File: src/rtl/trace_chk_pkg.sv
// Shared types for the writeback-trace checker: result enums and the commit record.
package trace_chk_pkg;

  typedef enum logic [1:0] {
    RUN  = 2'd0,
    PASS = 2'd1,
    FAIL = 2'd2
  } status_t;

  typedef enum logic [1:0] {
    NONE     = 2'd0,
    MISMATCH = 2'd1,
    OVERFLOW = 2'd2
  } err_t;

  typedef struct packed {
    logic [31:0] pc;
    logic [4:0]  waddr;
    logic [31:0] wdata;
  } commit_t;

endpackage

File: src/rtl/trace_fifo.sv
// Synchronous FIFO of commit records; pointers carry one extra wrap bit so
// full and empty are told apart without a separate occupancy counter.
module trace_fifo
  import trace_chk_pkg::*;
#(
  parameter int DEPTH = 8
) (
  input  logic    clock,
  input  logic    reset,
  input  logic    push,
  input  logic    pop,
  input  commit_t din,
  output commit_t dout,
  output logic    full,
  output logic    empty
);

  localparam int AW = $clog2(DEPTH);
  localparam logic [AW:0] PTR_ONE = {{AW{1'b0}}, 1'b1};

  commit_t     r_mem [DEPTH];
  logic [AW:0] r_wr_ptr;
  logic [AW:0] r_rd_ptr;
  logic        w_do_push;
  logic        w_do_pop;

  assign empty = (r_wr_ptr == r_rd_ptr);
  assign full  = (r_wr_ptr[AW] != r_rd_ptr[AW]) &&
                 (r_wr_ptr[AW-1:0] == r_rd_ptr[AW-1:0]);

  // A push into a full FIFO is legal only when the head leaves in the same cycle.
  assign w_do_push = push && (!full || pop);
  assign w_do_pop  = pop && !empty;

  assign dout = r_mem[r_rd_ptr[AW-1:0]];

  always_ff @(posedge clock or posedge reset) begin
    if (reset) begin
      r_wr_ptr <= '0;
      r_rd_ptr <= '0;
    end else begin
      if (w_do_push) r_wr_ptr <= r_wr_ptr + PTR_ONE;
      if (w_do_pop)  r_rd_ptr <= r_rd_ptr + PTR_ONE;
    end
  end

  // NOTE: storage has no reset; the pointers alone decide which slots hold live data.
  always_ff @(posedge clock) begin
    if (w_do_push) r_mem[r_wr_ptr[AW-1:0]] <= din;
  end

endmodule

File: config.mk
export PLATFORM = asap7
export DESIGN_NAME = trace_fifo
export DESIGN_NICKNAME = d
export VERILOG_FILES = /design/src/rtl/trace_chk_pkg.sv /design/src/rtl/trace_fifo.sv
export SDC_FILE = /design/constraint.sdc
export NUM_CORES = 1
export LEC_CHECK = 0
export BUFFER_PORTS_ARGS = -buffer_cell BUFx4_ASAP7_75t_R
export CORE_ASPECT_RATIO = 0.5
export CORE_MARGIN = 1.5
export CORE_UTILIZATION = 30
export CORNER = TC
export DETAILED_ROUTE_END_ITERATION = 8
export GPL_ROUTABILITY_DRIVEN = 0
export GPL_TIMING_DRIVEN = 1
export PLACE_DENSITY = 0.52
export SLEW_MARGIN = 0
export SYNTH_ARGS = -nofsm -noshare
export SYNTH_HDL_FRONTEND = slang
export SYNTH_SLANG_ARGS = --single-unit
File: constraint.sdc
# times in ps, capacitances in fF
create_clock -name clock -period 290 [get_ports clock]
set_clock_uncertainty 15 [all_clocks]
set_input_delay 43.5 -clock clock [delete_from_list [all_inputs] [get_ports clock]]
set_output_delay 43.5 -clock clock [all_outputs]
set_load 0.5 [all_outputs]
==> flow_metrics.env, run 1 <==
export IMPL_status="finished with violations"
export IMPL_violations="negative setup slack"
export IMPL_fillers=6075
export IMPL_worstSetupPathType="register to output pin"
export IMPL_final_common_cell="AO21x1"
export IMPL_n_antenna_cell=0
export IMPL_dieArea_um2=1560
export IMPL_wl_per_cell_um=3.03
export IMPL_finalCritPeriodShare=1.48
export IMPL_ir_drop_mv=11.2
export IMPL_synthDistinctLibCells=27
export IMPL_drt_pass1_iterations=4
export IMPL_setup_ws_ps=-140
export IMPL_crit_required_ps=232
export IMPL_seqCellArea_um2=164
export IMPL_cts_root_buffer="BUFx16f"
export IMPL_grt_pass1_wl_mm=16.4
export IMPL_hp_class="input pin to register"
export IMPL_cp_max_fo=41
export IMPL_synthXorXnorAreaFrac=0.00448
export IMPL_max_freq_mhz=2320
export IMPL_grt_ovfl_total=0
export IMPL_synth_top_cells_by_area="DFFHQNx1 41%, AO21x1 15%, AOI21x1 6.3%"
export IMPL_antenna_left=0
export IMPL_synth_fa_ha_area_frac=0
export IMPL_core_um2=1300
export IMPL_power_leakage_nw=455
export IMPL_report_final_slew_viol_count=0
export IMPL_synth_simple_area_share=0.168
export IMPL_clockBufferDepth=3
export IMPL_cp_arrival_ps=372
export IMPL_grtUsageTotal=0.0833
export IMPL_die_height_um=28.7
export IMPL_numPortBuffers=143
export IMPL_synth_compound_area_share=0.293
export IMPL_slowest_stage="DFFASRHQNx1"
export IMPL_ys_seq_area_frac=0.413
export IMPL_drt_iter0_markers=658
export IMPL_vias_per_cell=8.16
export IMPL_routed_wl_mm=11.9
export IMPL_rows=94
export IMPL_clock_sinks=560
export IMPL_synthesis_area_um2=397
export IMPL_endpoint_kind="output pin"
export IMPL_hpwlAfterDp_mm=6.71
export IMPL_numCtsBuffers=30
export IMPL_yosysTopAreaCell="DFFHQNx1"
export IMPL_final_cell_mix="686 x AO21x1, 552 x DFFHQNx1, 485 x INVx1"
export IMPL_htree_levels=1
export IMPL_cts_tree="built"
export IMPL_synth_area_per_cell_um2=0.121
export IMPL_setup_viol=631
export IMPL_finish_instance_area_um2=476
export IMPL_crit_path_cell_trace="BUFx3, BUFx12f, BUFx16f, NAND2x1, OA211x2, OR3x1, OA21x2, BUFx6f"
export IMPL_dpl_cell_area_um2=417
export IMPL_die_w_um=54.4
export IMPL_rsz0062_at_grt="yes"
export IMPL_hold_violations=0
export IMPL_drv_cap=0
export IMPL_yosysWarnings=1
export IMPL_p_per_area_nw_per_um2=32100
export IMPL_grt_max_degree=57
export IMPL_clk_pin_slew_ps=20
export IMPL_vias=32000
export IMPL_r2r_cells=11
export IMPL_pre_cts_ws_ps=-59.4
export IMPL_whs_path_depth=4
export IMPL_cp_start_kind="register"
export IMPL_utilization=0.365
export IMPL_first_global_vias=27100
export IMPL_clock_latency_ps=89
export IMPL_ios=144
export IMPL_max_stage_delay_ps=64
export IMPL_setup_tns_ps=-71532
export IMPL_syn2layout_area_growth_pct=20.0
export IMPL_synth_comb_area_leader="compound AO/OA/AOI/OAI gates"
export IMPL_worstMarginPinSlew_ps=107
export IMPL_fin_crit_ps=430
export IMPL_nets=3685
export IMPL_synth_top_cell_area_share=0.406
export IMPL_syn_inst=3266
export IMPL_drc=0
export IMPL_hold_worst_slack_ps=9.11
export IMPL_start_util=0.304
export IMPL_slew_limit_headroom=0.665
export IMPL_synth_seq_cells=560
export IMPL_drive_above_1_share=0.270
export IMPL_multi_input_area_um2=185
==> critical path, delay by kind of cell (launching register included) <==
| kind | cells | cell delay (ps) |
|---|---|---|
| DFF | 1 | 64 |
| buffers and inverters | 4 | 91 |
| AOI/OAI and AO/OA | 2 | 58 |
| and+or+nand+nor | 2 | 45 |
==> registers in the layout, summed over array words and instances (netlist names) <==
register and flops:
r_mem 552, r_rd_ptr 4, r_wr_ptr 4
==> synthesized netlist by cell type <==
library cell,n
XOR2x2,4
AND2x2,7
BUFx12f,5
OA211x2,207
INVx1,489
DFFASRHQNx1,8
DFFHQNx1,552
BUFx6f,20
AOI21x1,213
XNOR2x2,6
OR4x1,1
BUFx2,229
OA21x2,69
AND4x1,208
NAND2x2,1
BUFx3,20
OR3x1,70
OR5x1,1
NAND3x1,3
AO21x1,686
BUFx4f,35
AND2x4,3
NOR2x1,74
TIEHIx1,1
NAND2x1,208
XNOR2x1,1
AND3x1,145
==> final timing paths <==
check	from	to	slack, ps
worst max-delay path	r_rd_ptr[0]$_DFFE_PP0P_	dout[46]	-140
worst min-delay path	din[13]	r_mem[3][13]$_DFFE_PP_	9
worst max register to register	r_rd_ptr[1]$_DFFE_PP0P_	r_mem[7][16]$_DFFE_PP_	-127
worst min register to register	r_mem[0][32]$_DFFE_PP_	r_mem[0][32]$_DFFE_PP_	39
max in group asynchronous	reset	r_wr_ptr[2]$_DFFE_PP0P_	215
min in group asynchronous	reset	r_rd_ptr[0]$_DFFE_PP0P_	24
==> through the flow <==
stage / instances / power [mW]
floorplan: 3273 / 10.6
global placement: 3585 / 12.1
detailed placement: 3585 / 12.1
CTS: 3856 / 14.8
global route: 3919 / 15.8
finish: 3919 / 15.3
==> cell families after synthesis <==
group / count (synthesis)
compound gates: 1175
flops: 560
buf+inv: 798
simple gates: 721
other cells: 1
xor+xnor: 11
==> area by class of cell <==
type | count | share of cell area
Multi-Input combinational cell | 1907 | 0.389
Sequential cell | 560 | 0.345
Timing Repair Buffer | 615 | 0.166
Inverter | 489 | 0.0457
Clock buffer | 49 | 0.0347
Tap cell | 284 | 0.0174
Clock inverter | 6 | 0.00104
Tie cell | 8 | 0.000735
Timing Repair inverter | 1 | 0.000674
==> report_power, final <==
part	internal (mW)	switching [mW]
logic	4.49	3.65
registers	4.34	0.699
clock network	1.27	0.846
total	10.1	5.20
==> timing repair <==
item,4_1_cts,5_1_grt
gates cloned,29,40
endpoints found under the setup margin,628,631
setup buffers,20,25
hold endpoints to repair,567,0
hold buffers,167,0
pin swaps,60,52
resized for setup,221,176
==> layer usage <==
layer  GRT usage  vias to the layer above  wire length, µm
M1             -                    11700                -
M7             0                        -                0
M2         0.208                    18100             4920
M6             0                        0                0
M4       0.00991                      235              957
M3         0.172                     1901             5710
M5        0.0131                        0              279
Power figures use the tool's default switching activity.
==> run 2, diff against run 1 <==
--- a/config.mk
+++ b/config.mk
@@ -6,7 +6,6 @@
 export NUM_CORES = 1
 export LEC_CHECK = 0
 export BUFFER_PORTS_ARGS = -buffer_cell BUFx4_ASAP7_75t_R
-export CORE_ASPECT_RATIO = 0.5
 export CORE_MARGIN = 1.5
 export CORE_UTILIZATION = 30
 export CORNER = TC
==> run 2 against run 1 <==
The run still ends with negative setup slack unresolved. Global-route usage up 0.95 points. Die area down 0.85%. Power up 3.6%. Clock power down 12%. Sequential share of layout area down 2.4 points. Critical path type unchanged. First-iteration DRC count down 15%. Flip-flop and latch count unchanged. Highest routed layer is now M7. Setup slack worse by 18 ps. Combinational power up 9.7%. Utilization up 2.4 points.
==> flow_metrics.env, run 2 (synthesis results as in run 1) <==
export IMPL_violations="negative setup slack"
export IMPL_finalCritPeriodShare=1.54
export IMPL_drive_above_1_share=0.309
export IMPL_cts_tree="built"
export IMPL_n_antenna_cell=0
export IMPL_finalPower_mw=15.8
export IMPL_rows=134
export IMPL_setup_ws_ps=-158
export IMPL_crit_path_cell_trace="BUFx6f, BUFx16f, OA211x2, OR3x1, OA21x2, BUFx4"
export IMPL_drt_iter0_markers=561
export IMPL_crit_required_ps=232
export IMPL_cp_max_fo=48
export IMPL_vias_per_cell=7.79
export IMPL_crit_buf_inv=3
export IMPL_crit_family="buffers and inverters"
export IMPL_p_per_area_nw_per_um2=31000
export IMPL_wl_per_cell_um=3.03
export IMPL_utilization=0.389
export IMPL_hp_class="input pin to register"
export IMPL_hold_violations=0
export IMPL_rsz0062_at_grt="yes"
export IMPL_final_common_cell="AO21x1"
export IMPL_finish_instance_area_um2=511
export IMPL_grt_max_degree=55
export IMPL_first_global_vias=27700
export IMPL_grt_ovfl_total=0
export IMPL_slew_limit_headroom=0.628
export IMPL_die_w_um=39.4
export IMPL_start_util=0.302
export IMPL_setup_tns_ps=-66690
export IMPL_htree_levels=2
export IMPL_ios=144
export IMPL_worstSetupPathType="register to output pin"
export IMPL_core_um2=1310
export IMPL_die_height_um=39.4
export IMPL_routed_wl_mm=12.6
export IMPL_cp_start_kind="register"
export IMPL_final_cell_mix="686 x AO21x1, 552 x DFFHQNx1, 485 x INVx1"
export IMPL_setup_viol=631
export IMPL_clk_pin_slew_ps=20
export IMPL_status="finished with violations"
export IMPL_syn2layout_area_growth_pct=29.0
export IMPL_max_freq_mhz=2230
export IMPL_largest_register_ffs=552
export IMPL_grt_pass1_wl_mm=17.8
export IMPL_slowest_stage="DFFASRHQNx1"
export IMPL_drv_cap=0
export IMPL_vias=32300
export IMPL_fin_crit_ps=448
export IMPL_power_leakage_nw=543
export IMPL_drt_pass1_iterations=4
export IMPL_cts_root_buffer="BUFx8"
export IMPL_ir_drop_mv=8.06
export IMPL_hpwlAfterDp_mm=6.81
export IMPL_hold_worst_slack_ps=6.35
export IMPL_clockBufferDepth=3
export IMPL_drc=0
export IMPL_report_final_slew_viol_count=0
export IMPL_clock_latency_ps=98
export IMPL_grtUsageTotal=0.0928
export IMPL_worstMarginPinSlew_ps=119
export IMPL_cp_arrival_ps=389
export IMPL_fillers=6276
export IMPL_nets=3858
export IMPL_endpoint_kind="output pin"
export IMPL_clock_sinks=560
export IMPL_numPortBuffers=143
export IMPL_antenna_left=0
export IMPL_dpl_cell_area_um2=424
export IMPL_max_stage_delay_ps=73
export IMPL_numCtsBuffers=35
export IMPL_dieArea_um2=1550
## run 2: cell types whose count changed in the layout (fill, tap and decap cells not counted), moves of 7 or more
cell     delta
BUFx12f    +98
BUFx6f     +50
BUFx2      +31
BUFx16f    +29
BUFx24     -25
NAND2x1    -17
NAND2x2    +17
BUFx4      -11
BUFx4f      +8
BUFx10      -7
## run 2: final timing paths
kind	from	end	slack, ps	cells after the start
max in group asynchronous	reset	r_wr_ptr[0]$_DFFE_PP0P_	219	6
worst min register to register	r_mem[2][32]$_DFFE_PP_	r_mem[2][32]$_DFFE_PP_	39	1
min in group asynchronous	reset	r_rd_ptr[0]$_DFFE_PP0P_	18	6
worst max-delay path	r_rd_ptr[1]$_DFFE_PP0P_	dout[60]	-158	6
worst min-delay path	din[44]	r_mem[1][44]$_DFFE_PP_	6	4
worst max register to register	r_rd_ptr[0]$_DFFE_PP0P_	r_mem[4][33]$_DFFE_PP_	-125	12
## run 2: power by group
part	internal, mW	switching (mW)	total (mW)
clock network	0.985	0.876	1.86
logic	5.09	3.84	8.93
registers	4.34	0.711	5.05
total	10.4	5.42	15.8
## run 2: layout make-up
class | count | area, µm² | share of cell area
clock buffer | 56 | 13.7 | 0.0267
clock inverter | 7 | 0.948 | 0.00185
inverter | 489 | 21.7 | 0.0424
multi-input combinational | 1910 | 187 | 0.365
sequential | 560 | 164 | 0.321
tap | 336 | 9.80 | 0.0192
tie | 8 | 0.350 | 0.000684
timing repair buffer | 781 | 114 | 0.223
## run 2: per-layer routing
layer | global-route usage | wire, µm
M5 | 0.0165 | 293
M7 | 0.000924 | 14
M3 | 0.182 | 5910
M6 | 0.000433 | 6
M2 | 0.233 | 5280
M4 | 0.0181 | 1080
## run 2: worst register-to-register path, stage by stage, from the launching register on
cell and delay (ps):
DFFASRHQNx1 66, BUFx3 30, BUFx6f 22, BUFx3 19, XOR2x2 27, OR5x2 60
BUFx12f 29, BUFx6f 21, NAND3x2 16, BUFx6f 31, BUFx6f 24, BUFx6f 17
AO21x1 20
## run 2: repair_timing
item | in CTS | in global routing
resized for setup | 648 | 89
setup buffers | 83 | 10
endpoints found under the setup margin | 626 | 631
hold buffers | 195 | 0
pin swaps | 195 | 98
hold endpoints to repair | 565 | 0
gates cloned | 123 | 12
## run 2: stage by stage
step	instances	setup slack (ps)
after floorplan	3273	-32.3
after global placement	3673	-45.9
after detailed placement	3673	-48.5
after CTS	4135	-150
after global routing	4147	-161
final	4147	-158
==> run 3, diff against run 2 <==
--- a/config.mk
+++ b/config.mk
@@ -6,6 +6,7 @@
 export NUM_CORES = 1
 export LEC_CHECK = 0
 export BUFFER_PORTS_ARGS = -buffer_cell BUFx4_ASAP7_75t_R
+export CORE_ASPECT_RATIO = 0.6
 export CORE_MARGIN = 1.5
 export CORE_UTILIZATION = 30
 export CORNER = TC
==> run 3 against run 2 <==
The run still ends with negative setup slack unresolved. Setup slack better by 13 ps. Combinational power is 4.6% lower. Count of clock-buffer cells in the layout is 8 lower. Final cell count is 4.6% lower. Power is 1.2% lower. Flip-flop and latch count stayed put. Utilization is 1.3 points lower.
==> flow_metrics.env, run 3 (synthesis results as in run 1) <==
export IMPL_status="finished with violations"
export IMPL_violations="negative setup slack"
export IMPL_final_cell_mix="686 x AO21x1, 552 x DFFHQNx1, 486 x INVx1"
export IMPL_place_inst=3569
export IMPL_pre_cts_ws_ps=-60.7
export IMPL_setup_viol=631
export IMPL_core_um2=1310
export IMPL_finalPower_mw=15.7
export IMPL_vias=32400
export IMPL_m2_length_mm=5.83
export IMPL_worstSetupPathType="register to output pin"
export IMPL_endpoint_kind="output pin"
export IMPL_crit_path_cell_trace="BUFx3, BUFx6f, OR3x1, OA21x2, BUFx4"
export IMPL_cts_tree="built"
export IMPL_largest_register_ffs=552
export IMPL_clockBufferDepth=3
export IMPL_grt_ovfl_total=0
export IMPL_drt_iter0_markers=656
export IMPL_numPortBuffers=143
export IMPL_setup_worst_path_start="r_rd_ptr[2]$_DFFE_PP0P_"
export IMPL_setup_tns_ps=-69857
export IMPL_die_w_um=49.9
export IMPL_routed_wl_mm=12.7
export IMPL_crit_required_ps=232
export IMPL_finish_instance_area_um2=490
export IMPL_clock_latency_ps=90
export IMPL_power_leakage_nw=492
export IMPL_cp_max_fo=45
export IMPL_drive_above_1_share=0.287
export IMPL_wl_m3_mm=5.27
export IMPL_start_util=0.304
export IMPL_wl_per_cell_um=3.20
export IMPL_multi_input_area_um2=187
export IMPL_die_height_um=31.2
export IMPL_ir_drop_mv=9.75
export IMPL_finalCritPeriodShare=1.50
export IMPL_seqCellArea_um2=164
export IMPL_dpl_cell_area_um2=420
export IMPL_cp_arrival_ps=376
export IMPL_topRoutingLayerUsed="M5"
export IMPL_max_freq_mhz=2300
export IMPL_max_stage_delay_ps=66
export IMPL_numCtsBuffers=29
export IMPL_p_per_area_nw_per_um2=31900
export IMPL_slowest_stage="DFFASRHQNx1"
export IMPL_vias_per_cell=8.20
export IMPL_crit_end="dout[40]"
export IMPL_hp_class="input pin to register"
export IMPL_ios=144
export IMPL_hold_worst_slack_ps=4.81
export IMPL_reg2reg_from="r_rd_ptr[1]$_DFFE_PP0P_"
export IMPL_grt_max_degree=105
export IMPL_htree_levels=1
export IMPL_syn2layout_area_growth_pct=23.6
export IMPL_dieArea_um2=1560
export IMPL_rows=103
export IMPL_report_final_slew_viol_count=0
export IMPL_utilization=0.376
export IMPL_drv_cap=0
export IMPL_m4_length_mm=1.33
export IMPL_r2r_cells=11
export IMPL_grtUsageTotal=0.0907
export IMPL_final_common_cell="AO21x1"
export IMPL_first_global_vias=26200
export IMPL_fillers=6121
export IMPL_cp_start_kind="register"
export IMPL_clk_pin_slew_ps=23
export IMPL_n_antenna_cell=0
export IMPL_slew_limit_headroom=0.421
export IMPL_nets=3751
export IMPL_hpwlAfterDp_mm=7.08
export IMPL_worstMarginPinSlew_ps=185
export IMPL_clock_sinks=560
export IMPL_grt_pass1_wl_mm=17.4
export IMPL_r2r_end="r_mem[2][0]$_DFFE_PP_"
export IMPL_antenna_left=0
export IMPL_stdcell_count=3955
export IMPL_cts_root_buffer="BUFx16f"
export IMPL_drc=0
export IMPL_setup_ws_ps=-145
export IMPL_hold_violations=0
export IMPL_drt_pass1_iterations=4
export IMPL_rsz0062_at_grt="yes"
export IMPL_r2r_setup_slack_ps=-123
export IMPL_fin_crit_ps=435
==> run 3: cell types whose count changed in the layout (fill, tap and decap cells not counted), moves of 3 or more <==
cell | before | now
BUFx16f | 38 | 12
NOR2x2 | 0 | 4
BUFx8 | 8 | 1
NAND2x2 | 24 | 21
BUFx2 | 202 | 180
BUFx4f | 34 | 22
NOR2x1 | 74 | 70
BUFx12f | 184 | 114
BUFx10 | 3 | 8
BUFx6f | 197 | 164
NAND2x1 | 185 | 188
BUFx4 | 92 | 115
BUFx24 | 5 | 37
==> run 3: how the worst min path moves through the flow <==
stage / start / end / slack (ps) / depth (start not counted)
floorplan: reset / r_rd_ptr[0]$_DFFE_PP0P_ / 24 / 1
global placement: r_mem[6][32]$_DFFE_PP_ / r_mem[6][32]$_DFFE_PP_ / 39 / 1
detailed placement: r_mem[2][32]$_DFFE_PP_ / r_mem[2][32]$_DFFE_PP_ / 39 / 1
CTS: din[43] / r_mem[0][43]$_DFFE_PP_ / 0.1 / 4
global route: din[43] / r_mem[0][43]$_DFFE_PP_ / 4 / 4
finish: din[43] / r_mem[2][43]$_DFFE_PP_ / 5 / 4
==> run 3: report_power, final <==
group	leakage (nW)	total (mW)	internal, mW	switching, mW
Sequential	128	5.06	4.34	0.719
Clock	26.2	2.08	1.25	0.836
Combinational	338	8.52	4.77	3.76
==> run 3: metal layers <==
metal	track usage	up-vias
M1	-	11900
M2	0.254	18400
M3	0.157	2041
M4	0.0224	168
M5	0.0106	0
M6	0	0
M7	0	-
==> run 3: timing repair <==
item                                    in CTS  in global routing
pin swaps                                  104                 74
endpoints found under the setup margin     627                631
gates cloned                                57                 31
setup buffers                               48                 35
resized for setup                          269                191
endpoints found under the hold margin      566                  0
hold buffers                               174                  0
==> run 3: cell type report <==
class                      count  area share
timing repair buffer         681       0.191
sequential                   560       0.334
clock buffer                  48      0.0331
tie                            8    0.000714
multi-input combinational   1909       0.381
inverter                     489      0.0439
tap                          258      0.0153
clock inverter                 2    0.000862
==> run 3: critical path: cells and delay by family, from the launching register on <==
kind,cells,cell delay (ps)
buffers and inverters,3,84
DFF,1,66
and+or+nand+nor,1,63
AOI/OAI and AO/OA,1,26
